==> src/rtl/hazard_unit.sv <==
// Stall/forward control for a 5-stage pipeline using Tuse/Tnew tracking.
// Optional `HAZARD_STALL_CNT_EN adds a free-running stall cycle counter.
module hazard_unit #(
  parameter int TMAX = 15
) (
  input  logic       clk,
  input  logic       reset,
  input  logic [4:0] D_rs,
  input  logic [4:0] D_rt,
  input  logic [3:0] D_Tuse_rs,
  input  logic [3:0] D_Tuse_rt,
  input  logic [4:0] D_A3,
  input  logic [3:0] D_Tnew,
  output logic       stall,
  output logic       PC_en,
  output logic       D_en,
  output logic       E_clr,
  output logic [1:0] FwdD_rs,
  output logic [1:0] FwdD_rt,
  output logic [1:0] FwdE_rs,
  output logic [1:0] FwdE_rt
`ifdef HAZARD_STALL_CNT_EN
  ,
  output logic [31:0] stall_cnt
`endif
);

  localparam logic [3:0] TNONE = TMAX[3:0];

  typedef struct packed {
    logic [4:0] a3;
    logic [3:0] tnew;
    logic [4:0] rs;
    logic [4:0] rt;
  } e_rec_t;

  typedef struct packed {
    logic [4:0] a3;
    logic [3:0] tnew;
  } rec_t;

  e_rec_t e_q;
  rec_t   m_q;
  rec_t   w_q;

  function automatic logic [3:0] dec(
    input logic [3:0] t
  );
    return (t == 4'd0) ? 4'd0 : t - 4'd1;
  endfunction

  function automatic logic hit(
    input logic [4:0] a3,
    input logic [4:0] r
  );
    return (r != 5'd0) && (a3 == r);
  endfunction

  function automatic logic late(
    input logic [4:0] a3,
    input logic [3:0] tnew,
    input logic [4:0] r,
    input logic [3:0] tuse
  );
    return hit(a3, r) && (tnew > tuse) &&
           (tuse != TNONE);
  endfunction

  function automatic logic [1:0] fwd_d(
    input e_rec_t     e,
    input rec_t       m,
    input rec_t       w,
    input logic [4:0] r
  );
    logic [1:0] f;
    f = 2'd0;
    if (hit(e.a3, r))
      f = (e.tnew == 4'd0) ? 2'd1 : 2'd0;
    else if (hit(m.a3, r))
      f = (m.tnew == 4'd0) ? 2'd2 : 2'd0;
    else if (hit(w.a3, r))
      f = (w.tnew == 4'd0) ? 2'd3 : 2'd0;
    return f;
  endfunction

  function automatic logic [1:0] fwd_e(
    input rec_t       m,
    input rec_t       w,
    input logic [4:0] r
  );
    logic [1:0] f;
    f = 2'd0;
    if (hit(m.a3, r))
      f = (m.tnew == 4'd0) ? 2'd1 : 2'd0;
    else if (hit(w.a3, r))
      f = (w.tnew == 4'd0) ? 2'd2 : 2'd0;
    return f;
  endfunction

  always_comb begin
    stall = late(e_q.a3, e_q.tnew, D_rs, D_Tuse_rs)
          | late(m_q.a3, m_q.tnew, D_rs, D_Tuse_rs)
          | late(e_q.a3, e_q.tnew, D_rt, D_Tuse_rt)
          | late(m_q.a3, m_q.tnew, D_rt, D_Tuse_rt);
    PC_en   = ~stall;
    D_en    = ~stall;
    E_clr   = stall;
    FwdD_rs = fwd_d(e_q, m_q, w_q, D_rs);
    FwdD_rt = fwd_d(e_q, m_q, w_q, D_rt);
    FwdE_rs = fwd_e(m_q, w_q, e_q.rs);
    FwdE_rt = fwd_e(m_q, w_q, e_q.rt);
  end

  // A stall drops a bubble into E; M and W always advance.
  always_ff @(posedge clk) begin
    if (reset) begin
      e_q <= '0;
      m_q <= '0;
      w_q <= '0;
    end else begin
      if (stall)
        e_q <= '0;
      else
        e_q <= '{a3: D_A3, tnew: dec(D_Tnew),
                 rs: D_rs, rt: D_rt};
      m_q <= '{a3: e_q.a3, tnew: dec(e_q.tnew)};
      w_q <= '{a3: m_q.a3, tnew: dec(m_q.tnew)};
    end
  end

`ifdef HAZARD_STALL_CNT_EN
  always_ff @(posedge clk) begin
    if (reset)
      stall_cnt <= '0;
    else if (stall)
      stall_cnt <= stall_cnt + 32'd1;
  end
`endif

endmodule

==> config.mk <==
export PLATFORM = asap7
export DESIGN_NAME = hazard_unit
export DESIGN_NICKNAME = d
export VERILOG_FILES = /design/src/rtl/hazard_unit.sv
export SDC_FILE = /design/constraint.sdc
export NUM_CORES = 1
export LEC_CHECK = 0
export ABC_AREA = 1
export BUFFER_PORTS_ARGS = -buffer_cell BUFx2_ASAP7_75t_R
export CORE_ASPECT_RATIO = 0.7
export CORE_MARGIN = 1
export CORE_UTILIZATION = 55
export CORNER = WC
export DETAILED_ROUTE_END_ITERATION = 10
export GPL_ROUTABILITY_DRIVEN = 0
export HOLD_SLACK_MARGIN = 3.0
export PLACE_DENSITY = 0.82
export SLEW_MARGIN = 20
export SYNTH_ARGS = -nofsm -noshare
export SYNTH_HDL_FRONTEND = slang
export SYNTH_SLANG_ARGS = --single-unit
==> constraint.sdc <==
# times in ps, capacitances in fF
create_clock -name clk -period 740 [get_ports clk]
set_clock_uncertainty 15 [all_clocks]
set_input_delay 37 -clock clk [delete_from_list [all_inputs] [get_ports clk]]
set_output_delay 37 -clock clk [all_outputs]
set_load 1 [all_outputs]
==> results of run 1 <==
[sequential cells by signal, indices dropped and copies added (netlist names)]
| name | count |
|---|---|
| e_q | 19 |
| m_q | 9 |
| w_q | 9 |
[worst min path at each step]
stage          cells past startpoint      start       to
2_1_floorplan                      1  D_Tnew[0]  e_q[10]
3_3_place_gp                       2  D_Tnew[0]  e_q[10]
3_5_place_dp                       2  D_Tnew[0]  e_q[10]
4_1_cts                            4  D_Tnew[0]  e_q[10]
5_1_grt                            3    D_rt[1]   e_q[1]
6_report                           3    D_rt[1]   e_q[1]
[power by group through the flow]
| stage | registers, mW | logic [mW] | clock network [mW] |
|---|---|---|---|
| after detailed placement | 0.0552 | 0.0346 | 0 |
| after CTS | 0.0533 | 0.0365 | 0.0383 |
| after floorplan | 0.0542 | 0.0301 | 0 |
| final | 0.0533 | 0.0369 | 0.0384 |
| after global placement | 0.0551 | 0.0342 | 0 |
| after global routing | 0.0536 | 0.0387 | 0.0400 |
[cell usage after synthesis]
cell type / count
INVx1_ASAP7_75t_R: 52
DFFHQNx1_ASAP7_75t_R: 37
NOR2x1_ASAP7_75t_R: 34
NAND2x1_ASAP7_75t_R: 26
XOR2x2_ASAP7_75t_R: 20
AOI22x1_ASAP7_75t_R: 13
XNOR2x2_ASAP7_75t_R: 13
AND2x4_ASAP7_75t_R: 10
AND2x2_ASAP7_75t_R: 8
AOI21x1_ASAP7_75t_R: 8
AND3x1_ASAP7_75t_R: 7
NOR2x2_ASAP7_75t_R: 7
OAI21x1_ASAP7_75t_R: 7
BUFx2_ASAP7_75t_R: 6
AO22x1_ASAP7_75t_R: 5
NOR3x1_ASAP7_75t_R: 5
OA21x2_ASAP7_75t_R: 5
OR3x1_ASAP7_75t_R: 5
XOR2x1_ASAP7_75t_R: 5
BUFx6f_ASAP7_75t_R: 4
OAI22x1_ASAP7_75t_R: 4
OR4x1_ASAP7_75t_R: 4
NAND2x2_ASAP7_75t_R: 3
AND4x1_ASAP7_75t_R: 2
AO21x1_ASAP7_75t_R: 2
OR5x1_ASAP7_75t_R: 2
AO221x1_ASAP7_75t_R: 1
BUFx12f_ASAP7_75t_R: 1
BUFx3_ASAP7_75t_R: 1
INVx5_ASAP7_75t_R: 1
NAND3x2_ASAP7_75t_R: 1
OR2x2_ASAP7_75t_R: 1
[final cells by class]
cell class                      instances  area [um2]  area share (%)
Multi-Input combinational cell        198        23.8            53.2
Sequential cell                        37        10.8            24.1
Timing Repair Buffer                   71        5.18            11.6
Inverter                               53        2.38            5.31
Tap cell                               50        1.46            3.26
Clock buffer                            7        1.01            2.25
Clock inverter                          1       0.117           0.261
[tightest hold or removal path, cell delays in order]
cell	delay, ps
BUFx2_ASAP7_75t_R	23
BUFx2_ASAP7_75t_R	40
AND2x4_ASAP7_75t_R	35
[routing by layer]
metal	global-route usage (%)	vias up	routed length (um)
M3	16.8	163	344
M6	0	0	0
M2	20.1	1416	302
M1	-	1060	-
M7	0	-	0
M5	2.41	0	18
M4	2.96	21	66
[per-stage QoR]
| stage | cells | instance area (um2) | total power [mW] |
|---|---|---|---|
| 6_report | 417 | 44.7 | 0.129 |
| 2_1_floorplan | 300 | 38.4 | 0.0843 |
| 4_1_cts | 412 | 44.4 | 0.128 |
| 5_1_grt | 417 | 44.7 | 0.132 |
| 3_5_place_dp | 378 | 41.4 | 0.0898 |
| 3_3_place_gp | 378 | 41.4 | 0.0893 |
[kinds of logic (layout without fill, tap and decap cells)]
family / count (synthesis) / in the layout / share of synthesized area [%]
simple gates: 115 / 115 / 31.1
buf+inv: 65 / 132 / 9.77
compound gates: 45 / 45 / 14.9
xor+xnor: 38 / 38 / 16.1
flops: 37 / 37 / 28.1
[cell usage in the layout (no fill, tap or decap), types with 3 or more instances in the layout]
cell type / synthesis / routed
AND3x1_ASAP7_75t_R: 7 / 7
AND2x2_ASAP7_75t_R: 8 / 8
OAI21x1_ASAP7_75t_R: 7 / 7
NOR2x2_ASAP7_75t_R: 7 / 7
NAND2x1_ASAP7_75t_R: 26 / 26
XNOR2x2_ASAP7_75t_R: 13 / 13
OR4x1_ASAP7_75t_R: 4 / 4
XOR2x1_ASAP7_75t_R: 5 / 5
INVx1_ASAP7_75t_R: 52 / 52
NOR2x1_ASAP7_75t_R: 34 / 34
XOR2x2_ASAP7_75t_R: 20 / 20
BUFx2_ASAP7_75t_R: 6 / 76
AOI22x1_ASAP7_75t_R: 13 / 13
AOI21x1_ASAP7_75t_R: 8 / 8
NOR3x1_ASAP7_75t_R: 5 / 5
OR3x1_ASAP7_75t_R: 5 / 5
OAI22x1_ASAP7_75t_R: 4 / 4
AND2x4_ASAP7_75t_R: 10 / 10
OA21x2_ASAP7_75t_R: 5 / 5
NAND2x2_ASAP7_75t_R: 3 / 3
AO22x1_ASAP7_75t_R: 5 / 5
DFFHQNx1_ASAP7_75t_R: 37 / 37
[repair_timing]
action	in CTS	in global routing
gates resized for setup	0	0
endpoints found under the hold margin	28	5
setup buffers	0	0
hold buffers	26	5
==> results.md, run 1 <==
Clock tree:
- The CTS tree is done.
- No sink is reached through more buffers than the 2 on the longest clock path.
- Clock-pin slew was measured on the worst setup and hold paths at 62 ps.
- The count of H-tree levels built during CTS is 2.
- The total clock buffers created by CTS is 5.
- The clock tree root driver cell is BUFx2_ASAP7_75t_R.
- For the worst-skew pair, the clock arrives at the later sink with an insertion delay of approximately 84 ps.
- The number of sinks handled by clock tree synthesis is 37.

Layout:
- The core occupancy in the finished layout is 66.7%.
- From synthesis to final layout, the design area changed by 16.6%.
- The post-route netlist has 40.3% of its cells at a drive strength greater than 1.
- In the final design database the tool counted roughly 400 nets.
- The filler cells instantiated in the layout total 320.
- The antenna cell count is 0.

Floorplanning:
- The area of the core is 67.1 um2.
- The I/O pin total is 41.
- The placement row count is 25.
- The die outline height is 8.99 um.
- From left edge to right edge, the die measures around 12 um.
- The effective utilization at floorplan is 57.2%.
- The total die area is about 110 um2.

Drt:
- The per-cell via count in the routed design is 6.38.
- The detailed router placed 2660 vias in this run.
- The total wirelength of the detailed-routed design is 732 um.
- The residual antenna-violating net count after detailed routing is 0.
- The number of optimization iterations in the first detailed-route pass is 3.
- The number of remaining DRC errors is 0.
- The routed length per instance is 1.76 um.
- For this block, the initial DRC count from the detailed router was 29.

Timing:
- The sum of negative setup slack is 0 ps.
- The share of the cycle needed by the critical path after routing is 71.9%.
- The minimum clock period is 532 ps.
- Across all setup checks in the final design, the least slack found is 208 ps.
- Measured against its own limit, the worst slew margin works out to around three fifths.
- The final-report hold violation count is 0.
- For the pin with the worst max-slew slack, the measured transition is ~130 ps.
- The final-report max-slew violation count is 0.
- The hold slack is around 6 ps.
- Setup repair after global routing left no endpoint under its margin.
- The maximum clock rate is between 1500 and 2000 MHz.
- Setup violations remaining at the end of the flow were counted as 0.

Pwr:
- For this design the total switching power over the nets is roughly 38 uW.
- Dividing total power by cell area gives a power density of 2870 nW/um2.
- In this run the static leakage power is 500 nW.
- The combinational share of power is 28.7%.
- The proportion of power drawn by the clock network is 29.9%.
- Across the VDD grid, the largest voltage drop is 1.29 mV.
- The internal power is 89.9 uW.
- Net switching is 29.8% of the power.
- Sequential cells account for about two fifths of the total power.

Synth:
- The library cell with the largest summed area after synthesis is DFFHQNx1_ASAP7_75t_R.
- The synthesized netlist cell count is 300.
- Summing the sequential cell areas from Yosys gives roughly 28% of the chip area.
- By area the synthesized netlist is led by DFFHQNx1_ASAP7_75t_R (28%), XOR2x2_ASAP7_75t_R (8.4%), NOR2x1_ASAP7_75t_R (7.8%).
- The number of nets handed over by synthesis was 329.
- The number of different library cells used by synthesis comes to 32.
- In this run, synthesis produced a sequential element count of 37.
- The number of warnings issued by yosys is 1.
- The synthesized design devotes to its leading area cell type 28.1% of total area.
- The mean instance size in the synthesized netlist is 0.128 um2.
- The post-synthesis instance area is 38.4 um2.

Setup path:
- In this design, the stage delay of the slowest critical-path cell is 127 ps.
- The nature of the critical path endpoint is an output port.
- Counting cells, the worst reg-to-reg path comes to 9.
- The critical path is of the reg -> out type.
- The reg-to-reg critical path endpoint is e_q[14].
- In this design, the largest share of critical-path delay is due to simple AND/OR/NAND/NOR gates.
- The worst setup path endpoint is FwdD_rs[0].
- In this run the worst path has a maximum fanout of 5.
- The launching instance or port of the critical path is m_q[6].
- In this design, the critical path's most frequently occurring cell is NAND2x1_ASAP7_75t_R.
- The critical path runs through a total of 8 cells.
- The worst endpoint required time is 688 ps.
- The startpoint of the lowest-slack register-to-register path is m_q[6].
- STA classifies the critical path startpoint as a flip-flop.
- Walking the worst path, the cells encountered are XOR2x1 > NAND2x1 > NOR2x1 > NAND2x1 > INVx1 > OR3x1 > AOI21x1 > BUFx2.
- The total buffers and inverters traversed by the critical path is 2.
- Setup slack on the worst reg-to-reg path comes out at 262 ps.
- The slowest stage of the critical path belongs to the cell DFFHQNx1_ASAP7_75t_R.
- Data on the critical path arrives at its endpoint at 480 ps.

GRT:
- Global routing used 8.73% of the available tracks across all layers.
- The number of global-route vias before repair came to 2538.
- The first-pass GRT wire length is around 1200 um.
- Summed over all layers, the global routing overflow is 0.
- The maximum number of pins on one net before global-route repair is 16.

Placement:
- Summed over all nets, the half-perimeter wirelength after detailed placement is 577 um.
- Before CTS, the worst setup slack after placement is roughly 280 ps.
- The count of buffers added on input and output ports is 40.

Job:
- The number of max-cap violations is 0.

Status:
- The run finished with clean final reports.

Worst hold path:
- The min-delay analysis places its worst path in the category in -> reg.
Power figures use the tool's default switching activity.
==> inputs of run 2 (changes only) <==
Settings changed: ABC_AREA 1 to 0, CORE_UTILIZATION 55 to 52.
Clock period 740 ps to 440 ps, I/O delays scaled along.
==> run 2 against run 1 <==
Compared with the run above: synthesized cell count decreased by 25%; clock power decreased by 2%; sequential power increased by 62%; critical path depth decreased by 2; utilization increased by 4.1 points; the run now ends with negative setup slack unresolved; global-route usage increased by 0.44 points; final area decreased by 2.5%; final cell count decreased by 6.7%; worst setup slack got worse by 270 ps.
==> results.md, run 2 <==
Setup path:
- Among cell families on the critical path, the largest total delay comes from flip-flops.
- For the worst setup path, the data arrival time is 460 ps.
- The class of the most critical setup path is reg -> out.
- The critical path contains buffers and inverters numbering 2 combined.
- The reg-to-reg critical path endpoint is e_q[13].
- The worst stage delay on the critical path is between 100 and 150 ps.
- The number of cells on the worst reg-to-reg path is 8.
- The cell with the biggest individual delay on the critical path is DFFHQNx1_ASAP7_75t_R.
- The nature of the critical path endpoint is an output port.
- STA classifies the critical path startpoint as a flip-flop.
- Along the worst path, the maximum fanout reaches 4.
- The launching instance or port of the critical path is e_q[15].
- Traced cell by cell, the critical path runs through XNOR2x2 > OR4x2 > OA222x2 > BUFx6f > NAND2x2 > BUFx3.
- The flop-to-flop setup slack is -23 ps.
- The startpoint identified for the worst register-to-register timing path is m_q[4].
- For the worst setup path, the data required time is 403 ps.

Worst hold path:
- For hold timing, the worst endpoint is w_q[4].
- In this run the worst hold path is classified as in -> reg.
- The number of cells traversed by the worst hold path is 3.
- The launch point of the worst hold path is reset.

Layout:
- The layout overhead on the synthesized area is 31.6%.
- Leaving out fill and tap cells, the most frequent cell in the layout is BUFx2_ASAP7_75t_R.
- The largest registers in the layout are e_q (19), m_q (9), w_q (9).
- The share of post-route cells with drive strength above 1 is 68.0%.
- The number of flip-flops under the largest register name is 19.
- The antenna cell count is 0.
- The core occupancy in the finished layout is between 70% and 80%.
- The number of fill cells is 314.
- The net count of the finished layout is 370.
- The library cells used most frequently in the layout, excluding fill and tap cells, are BUFx2_ASAP7_75t_R (105), DFFHQNx1_ASAP7_75t_R (37), XNOR2x2_ASAP7_75t_R (28).
- The register ranked first by flip-flop count is e_q.
- Once layout is done, the placed cells without fillers occupy roughly 44 um2.

Clock tree:
- The clock drives 37 sinks.
- TritonCTS built the clock tree.
- In this run the deepest clock path goes through 2 buffers.
- Clock-pin slew was measured on the worst setup and hold paths at 49 ps.
- The H-tree was split into 2 levels.
- The root buffer cell chosen for the clock tree is BUFx2_ASAP7_75t_R.
- The clock latency on the worst-skew pair is 77 ps.
- TritonCTS created 5 clock buffers.

Pwr:
- The power per unit of standard cell area is 4180 nW/um2.
- The total chip power is ~180 uW.
- The worst-case IR drop observed on VDD is 1.37 mV.
- The leakage component of the power is 527 nW.

Synth:
- For this run, the register share of the synthesized area comes to between 30% and 40%.
- For this run, the number of Yosys warnings is 1.
- The mapped netlist covers between 30 and 40 um2.
- The cell count after synthesis came out at between 200 and 250.
- The top-area cell type share of the netlist area is between 30% and 40%.
- In the synthesized netlist the dominant register cell turns out to be DFFHQNx1_ASAP7_75t_R.
- The total nets after synthesis is 254.
- By area the synthesized netlist is led by DFFHQNx1_ASAP7_75t_R (33%), XNOR2x2_ASAP7_75t_R (14%), XOR2x2_ASAP7_75t_R (12%).
- Among all cell types in the netlist, the one instantiated most often is DFFHQNx1_ASAP7_75t_R.
- The average instance in the mapped netlist occupies 0.147 um2.
- The netlist uses 32 different library cells.
- Counting flops and latches in the post-synthesis netlist gives 37.
- The library cell with the largest summed area after synthesis is DFFHQNx1_ASAP7_75t_R.
- In the synthesized netlist the async set-or-reset flop fraction comes to 0%.
- After synthesis, the most frequently instantiated cells are DFFHQNx1_ASAP7_75t_R (37), XNOR2x2_ASAP7_75t_R (28), XOR2x2_ASAP7_75t_R (24), AND4x2_ASAP7_75t_R (18), NOR2x1_ASAP7_75t_R (14).

Floorplanning:
- The die is 8.68 um tall.
- After floorplanning, the core was divided into 24 placement rows.
- The width of the die is approximately 12 um.
- slightly above 40 I/O pins were placed.
- Once the floorplan was initialized, standard cells occupied 53.8% of the core.
- The die covers 100 um2.
- The area of the core is 61.6 um2.

Drt:
- The total routed wire length on the M2 layer is 264 um.
- The total wirelength of the detailed-routed design is 724 um.
- Summed over all nets, wire length on M3 after detailed routing comes to approximately 370 um.
- In the routed design, unresolved DRC markers number 0.
- The total number of vias is 2540.
- The wire length on M4 is 60 um.
- The first routing iteration left 38 violations.
- The first detailed-routing pass ran for 4 iterations.
- The residual antenna-violating net count after detailed routing is 0.
- The routed length per instance is ~1.9 um.
- In the routed layout, each cell is associated on average with a via count of about 6.5.

Timing:
- For the final routed database, the setup TNS stands at -586 ps.
- Dividing the final minimum period by the clock period gives 113%.
- Setup violations remaining at the end of the flow were counted as 27.
- The maximum clock rate is a little over 2000 MHz.
- The worst-margin pin slew is 224 ps.
- The final-report hold violation count was 0.
- Measured against its own limit, the worst slew margin works out to between 20% and 30%.
- The final-report max-slew violation count came to 0.
- Setup repair after global routing could not meet its margin everywhere.
- The worst path setup slack after routing is -57.0 ps.
- The minimum clock period is around 500 ps.

Placement:
- The HPWL after detailed placement is 541 um.
- The placed instances occupy a cell area of 38.7 um2.
- The number of input and output port buffers inserted is 40.

GRT:
- The overall overflow remaining after global route is 0.
- The number of global-route vias before repair is 2593.
- The maximum number of pins on one net before global-route repair is 22.
- In the global route stage, overall resource usage came out at 9.17%.
- The first-pass GRT wire length is 1180 um.

Status:
- The final reports fail on negative setup slack.
- The flow ran to the end, but the final reports show violations.

Job:
- The number of max-cap violations is 0.
-- run 2: cell type report --
type,instances,area [um2],share of cell area [%]
tap,48,1.40,3.21
inverter,8,0.350,0.802
sequential,37,10.8,24.7
clock buffer,7,0.554,1.27
timing repair buffer,121,9.35,21.4
multi-input combinational,168,21.2,48.5
-- run 2: worst max-delay path by stage --
stage / to / slack [ps] / cells after the start
after floorplan: PC_en / 6 / 7
after CTS: stall / -59 / 7
final: stall / -57 / 6
after detailed placement: stall / 14 / 7
after global placement: stall / 19 / 7
after global routing: stall / -73 / 7
-- run 2: what timing repair did --
item,CTS,global route
setup buffers,10,6
hold buffers,34,0
resized for setup,19,7
setup endpoints to repair,12,28
pin swaps,22,13
endpoints found under the hold margin,19,0
-- run 2: where the power goes --
| group | internal [mW] | total [mW] | switching (mW) |
|---|---|---|---|
| clock | 0.0140 | 0.0377 | 0.0237 |
| combinational | 0.0360 | 0.0580 | 0.0215 |
| sequential | 0.0822 | 0.0865 | 0.00418 |
| total | 0.132 | 0.182 | 0.0494 |
-- run 2: layer usage --
layer	track usage, %	up-vias	share of wire (%)
M7	0	-	0
M6	0	0	0
M5	3.52	0	4.7
M4	2.38	30	8.3
M3	19.3	134	50
M2	19.1	1340	36
M1	-	1036	-
-- run 2: cell families (layout without fill, tap and decap cells) --
| family | after synthesis | in the layout | share of synthesized area, % |
|---|---|---|---|
| adders and majority gates | 2 | 2 | 0.792 |
| and+or+nand+nor | 90 | 90 | 28.2 |
| xor gates and xnor gates | 52 | 52 | 25.2 |
| DFF | 37 | 37 | 32.6 |
| AOI/OAI and AO/OA | 24 | 24 | 9.15 |
| buffers and inverters | 20 | 136 | 4.14 |
-- run 2: stage by stage --
stage | worst slack, ps | hold WS [ps] | instances
2_1_floorplan | 5.75 | 12.3 | 225
4_1_cts | -58.6 | 5.73 | 383
3_3_place_gp | 18.9 | 40.2 | 332
6_report | -57.0 | 3.18 | 389
5_1_grt | -73.0 | 4.84 | 389
3_5_place_dp | 13.5 | 39.9 | 332
-- run 2: worst min-delay path, delay by kind of cell --
family	cells	cell delay (ps)
and+or+nand+nor	1	25
buffers and inverters	2	75
==> inputs of run 3 (changes only) <==
Settings changed: CORE_UTILIZATION 52 to 53, CTS_BUF_LIST set to BUFx8_ASAP7_75t_R, PLACE_DENSITY 0.82 to 0.84, SLEW_MARGIN 20 to not set.
==> run 3 against run 2 <==
Compared with the run above: fmax grew 5.3%; utilization shrank 2.1 points; clock power grew 48%; non-clock buffer count shrank 27; count of clock-buffer cells in the layout shrank 2; worst hold slack gained 2.4 ps; the flow still finishes with violations (negative setup slack); critical path type unchanged; largest power group unchanged; critical endpoint is now PC_en; global-route usage shrank 0.65 points.
==> results.md, run 3 (synthesis results as in run 2) <==
Status:
- The flow ran to the end, but the final reports show violations.
- The checks that failed: negative setup slack.

Setup path:
- The startpoint of the lowest-slack register-to-register path is m_q[4].
- The maximum fanout encountered on the critical timing path is 4.
- The worst stage delay on the critical path is 96 ps.
- The critical path goes through XOR2x2 > NAND3x1 > OR4x2 > OA222x2 > AND2x4 > BUFx3.
- The worst setup path is launched from a flip-flop.
- The critical path ends at PC_en.
- The worst setup path is captured at an output port.
- The launching instance or port of the critical path is e_q[18].
- For the worst setup path, the data arrival time is 435 ps.
- For the worst setup path, the data required time is 403 ps.
- The flop-to-flop setup slack is -22 ps.
- The reg-to-reg critical path endpoint is e_q[9].
- The logic depth of the worst register-to-register path is 8.
- The largest individual stage delay along the critical path comes from the cell DFFHQNx1_ASAP7_75t_R.
- The worst setup path is of the reg -> out kind.

Placement:
- The HPWL after detailed placement is around 500 um.
- The number of input and output port buffers inserted is 40.
- The number of placed instances with taps included is 330.

Pwr:
- The internal power is 147 uW.
- The leakage component of the power is 501 nW.
- The combinational share of power is a little over a quarter.
- The switching power as a share of total power is 25.0%.
- Per report_power, the sequential group accounts for 44.6% of the total.
- Summing internal, switching and leakage power gives 197 uW.
- The proportion of power drawn by the clock network is 28.4%.
- Across the VDD grid, the largest voltage drop is 1.82 mV.
- The switching power is 49.1 uW.
- The power per unit of standard cell area is 4700 nW/um2.

Clock tree:
- The H-tree generated during clock tree synthesis spans 2 levels.
- No sink is reached through more buffers than the 2 on the longest clock path.
- The clock latency on the worst-skew pair is around 66 ps.
- The clock transition at the registers of the reported paths is between 20 and 25 ps.
- Buffers inserted during clock tree synthesis total 5.
- CTS placed an instance of BUFx8_ASAP7_75t_R at the clock tree root.
- TritonCTS built the clock tree.
- The number of sinks handled by clock tree synthesis is 37.

Layout:
- Leaving out fill and tap cells, the most frequent cell in the layout is BUFx2_ASAP7_75t_R.
- The register ranked first by flip-flop count is e_q.
- The layout overhead on the synthesized area is 26.2%.
- 0 antenna diodes ended up in the layout.
- The largest registers in the layout are e_q (19), m_q (9), w_q (9).
- In the layout the commonest cells are BUFx2_ASAP7_75t_R (76), DFFHQNx1_ASAP7_75t_R (37), XNOR2x2_ASAP7_75t_R (28).
- The number of nets at the end of the flow is between 300 and 400.
- The final cell count without fillers is 363.
- The share of post-route cells with drive strength above 1 is 64.1%.
- The register with the most flip-flops in the layout has 19 of them.

Floorplanning:
- The effective utilization at floorplan is 54.4%.
- The die covers 98.7 um2.
- In this run the horizontal extent of the chip is 11.5 um.
- 41 I/O pins were placed.
- From bottom edge to top edge, the die measures 8.62 um.
- The total area inside the core boundary comes to 60.9 um2.
- The placement row count is 24.

Drt:
- The routed length per instance is around 1.9 um.
- Dividing the detail-routed via count by the number of cells gives 6.66.
- Across all layers, the routed design uses 2418 vias.
- The total wirelength of the detailed-routed design is around 670 um.
- For this run, design rule violations remaining after detail routing come to 0.
- Before antenna repair, the detailed router went through 3 iterations.
- The count of nets left with antenna violations once routing finished came out at 0.
- The detailed router finished its first iteration with 32 violations.

Timing:
- The normalized max-slew margin is 30.4%.
- The final-report hold violation count came to 0.
- The worst path setup slack after routing is -32.0 ps.
- Setup repair after global routing could not meet its margin everywhere.
- The maximum clock rate is 2120 MHz.
- The sum of negative setup slack is -360 ps.
- The final-report max-slew violation count was 0.
- At the pin with the least slew margin, the transition time is 223 ps.
- Setup violations remaining at the end of the flow were counted as 18.
- After layout, the minimum clock period comes to ~470 ps.
- Of the available clock period, the critical path in the final layout requires 107%.

GRT:
- The global-route usage over all layers is 8.53%.
- The number of global-route vias before repair was 2359.
- The first-pass GRT wire length is approximately 1100 um.
- The total overflow left after global routing is 0.
- Entering global routing, the biggest net connects 22 pins.

Worst hold path:
- The type of the tightest min-delay check is in -> reg.

Job:
- The number of max-cap violations is 0.
run 3: worst min-delay path by stage:
stage | startpoint | end | depth (start not counted)
2_1_floorplan | D_rt[0] | e_q[0] | 1
3_3_place_gp | D_A3[3] | e_q[17] | 2
3_5_place_dp | D_A3[1] | e_q[15] | 2
4_1_cts | D_rt[0] | e_q[0] | 3
5_1_grt | D_Tnew[3] | e_q[13] | 3
6_report | D_Tnew[3] | e_q[13] | 3
run 3: metal layers:
layer  vias to the layer above  global-route usage, %  routed length, um
M7                           -                      0                  0
M6                           0                      0                  0
M5                           0                   3.33                 34
M4                          36                   2.23                 50
M3                         130                   17.6                337
M2                        1269                   18.2                249
M1                         983                      -                  -
run 3: worst max-delay path, delay by kind of cell (launching register included):
kind | cells | cell delay (ps)
simple gates | 3 | 118
compound gates | 1 | 65
flops | 1 | 96
xor+xnor | 1 | 61
buf+inv | 1 | 27
run 3: what timing repair did:
item	in CTS	in global routing
hold endpoints to repair	9	1
hold buffers	14	1
gates resized for setup	12	7
setup endpoints to repair	10	21
pin swaps	12	12
setup buffers	7	4
run 3: layout make-up:
cell class                      count  area [um2]
Tap cell                           48        1.40
Timing Repair Buffer               94        7.23
Inverter                            8       0.350
Multi-Input combinational cell    168        21.1
Fill cell                         297        19.1
Clock buffer                        5       0.875
Sequential cell                    37        10.8
Clock inverter                      3       0.131
run 3: stage by stage:
| stage | setup WS, ps | instance area (um2) | hold WS, ps | util [%] |
|---|---|---|---|---|
| floorplan | 5.75 | 33.1 | 12.3 | - |
| global placement | 17.9 | 38.6 | 39.9 | 63.5 |
| detailed placement | 15.6 | 38.6 | 40.3 | 63.5 |
| CTS | -28.8 | 41.3 | 3.25 | 67.9 |
| global route | -41.8 | 41.8 | 4.52 | 68.7 |
| finish | -32.0 | 41.8 | 5.61 | 68.7 |
run 3: power groups by stage:
stage               Clock [mW]  Sequential (mW)  Combinational [mW]
global route            0.0586           0.0879              0.0553
CTS                     0.0560           0.0876              0.0523
global placement             0           0.0900              0.0491
finish                  0.0558           0.0876              0.0531
floorplan                    0           0.0898              0.0367
detailed placement           0           0.0901              0.0495
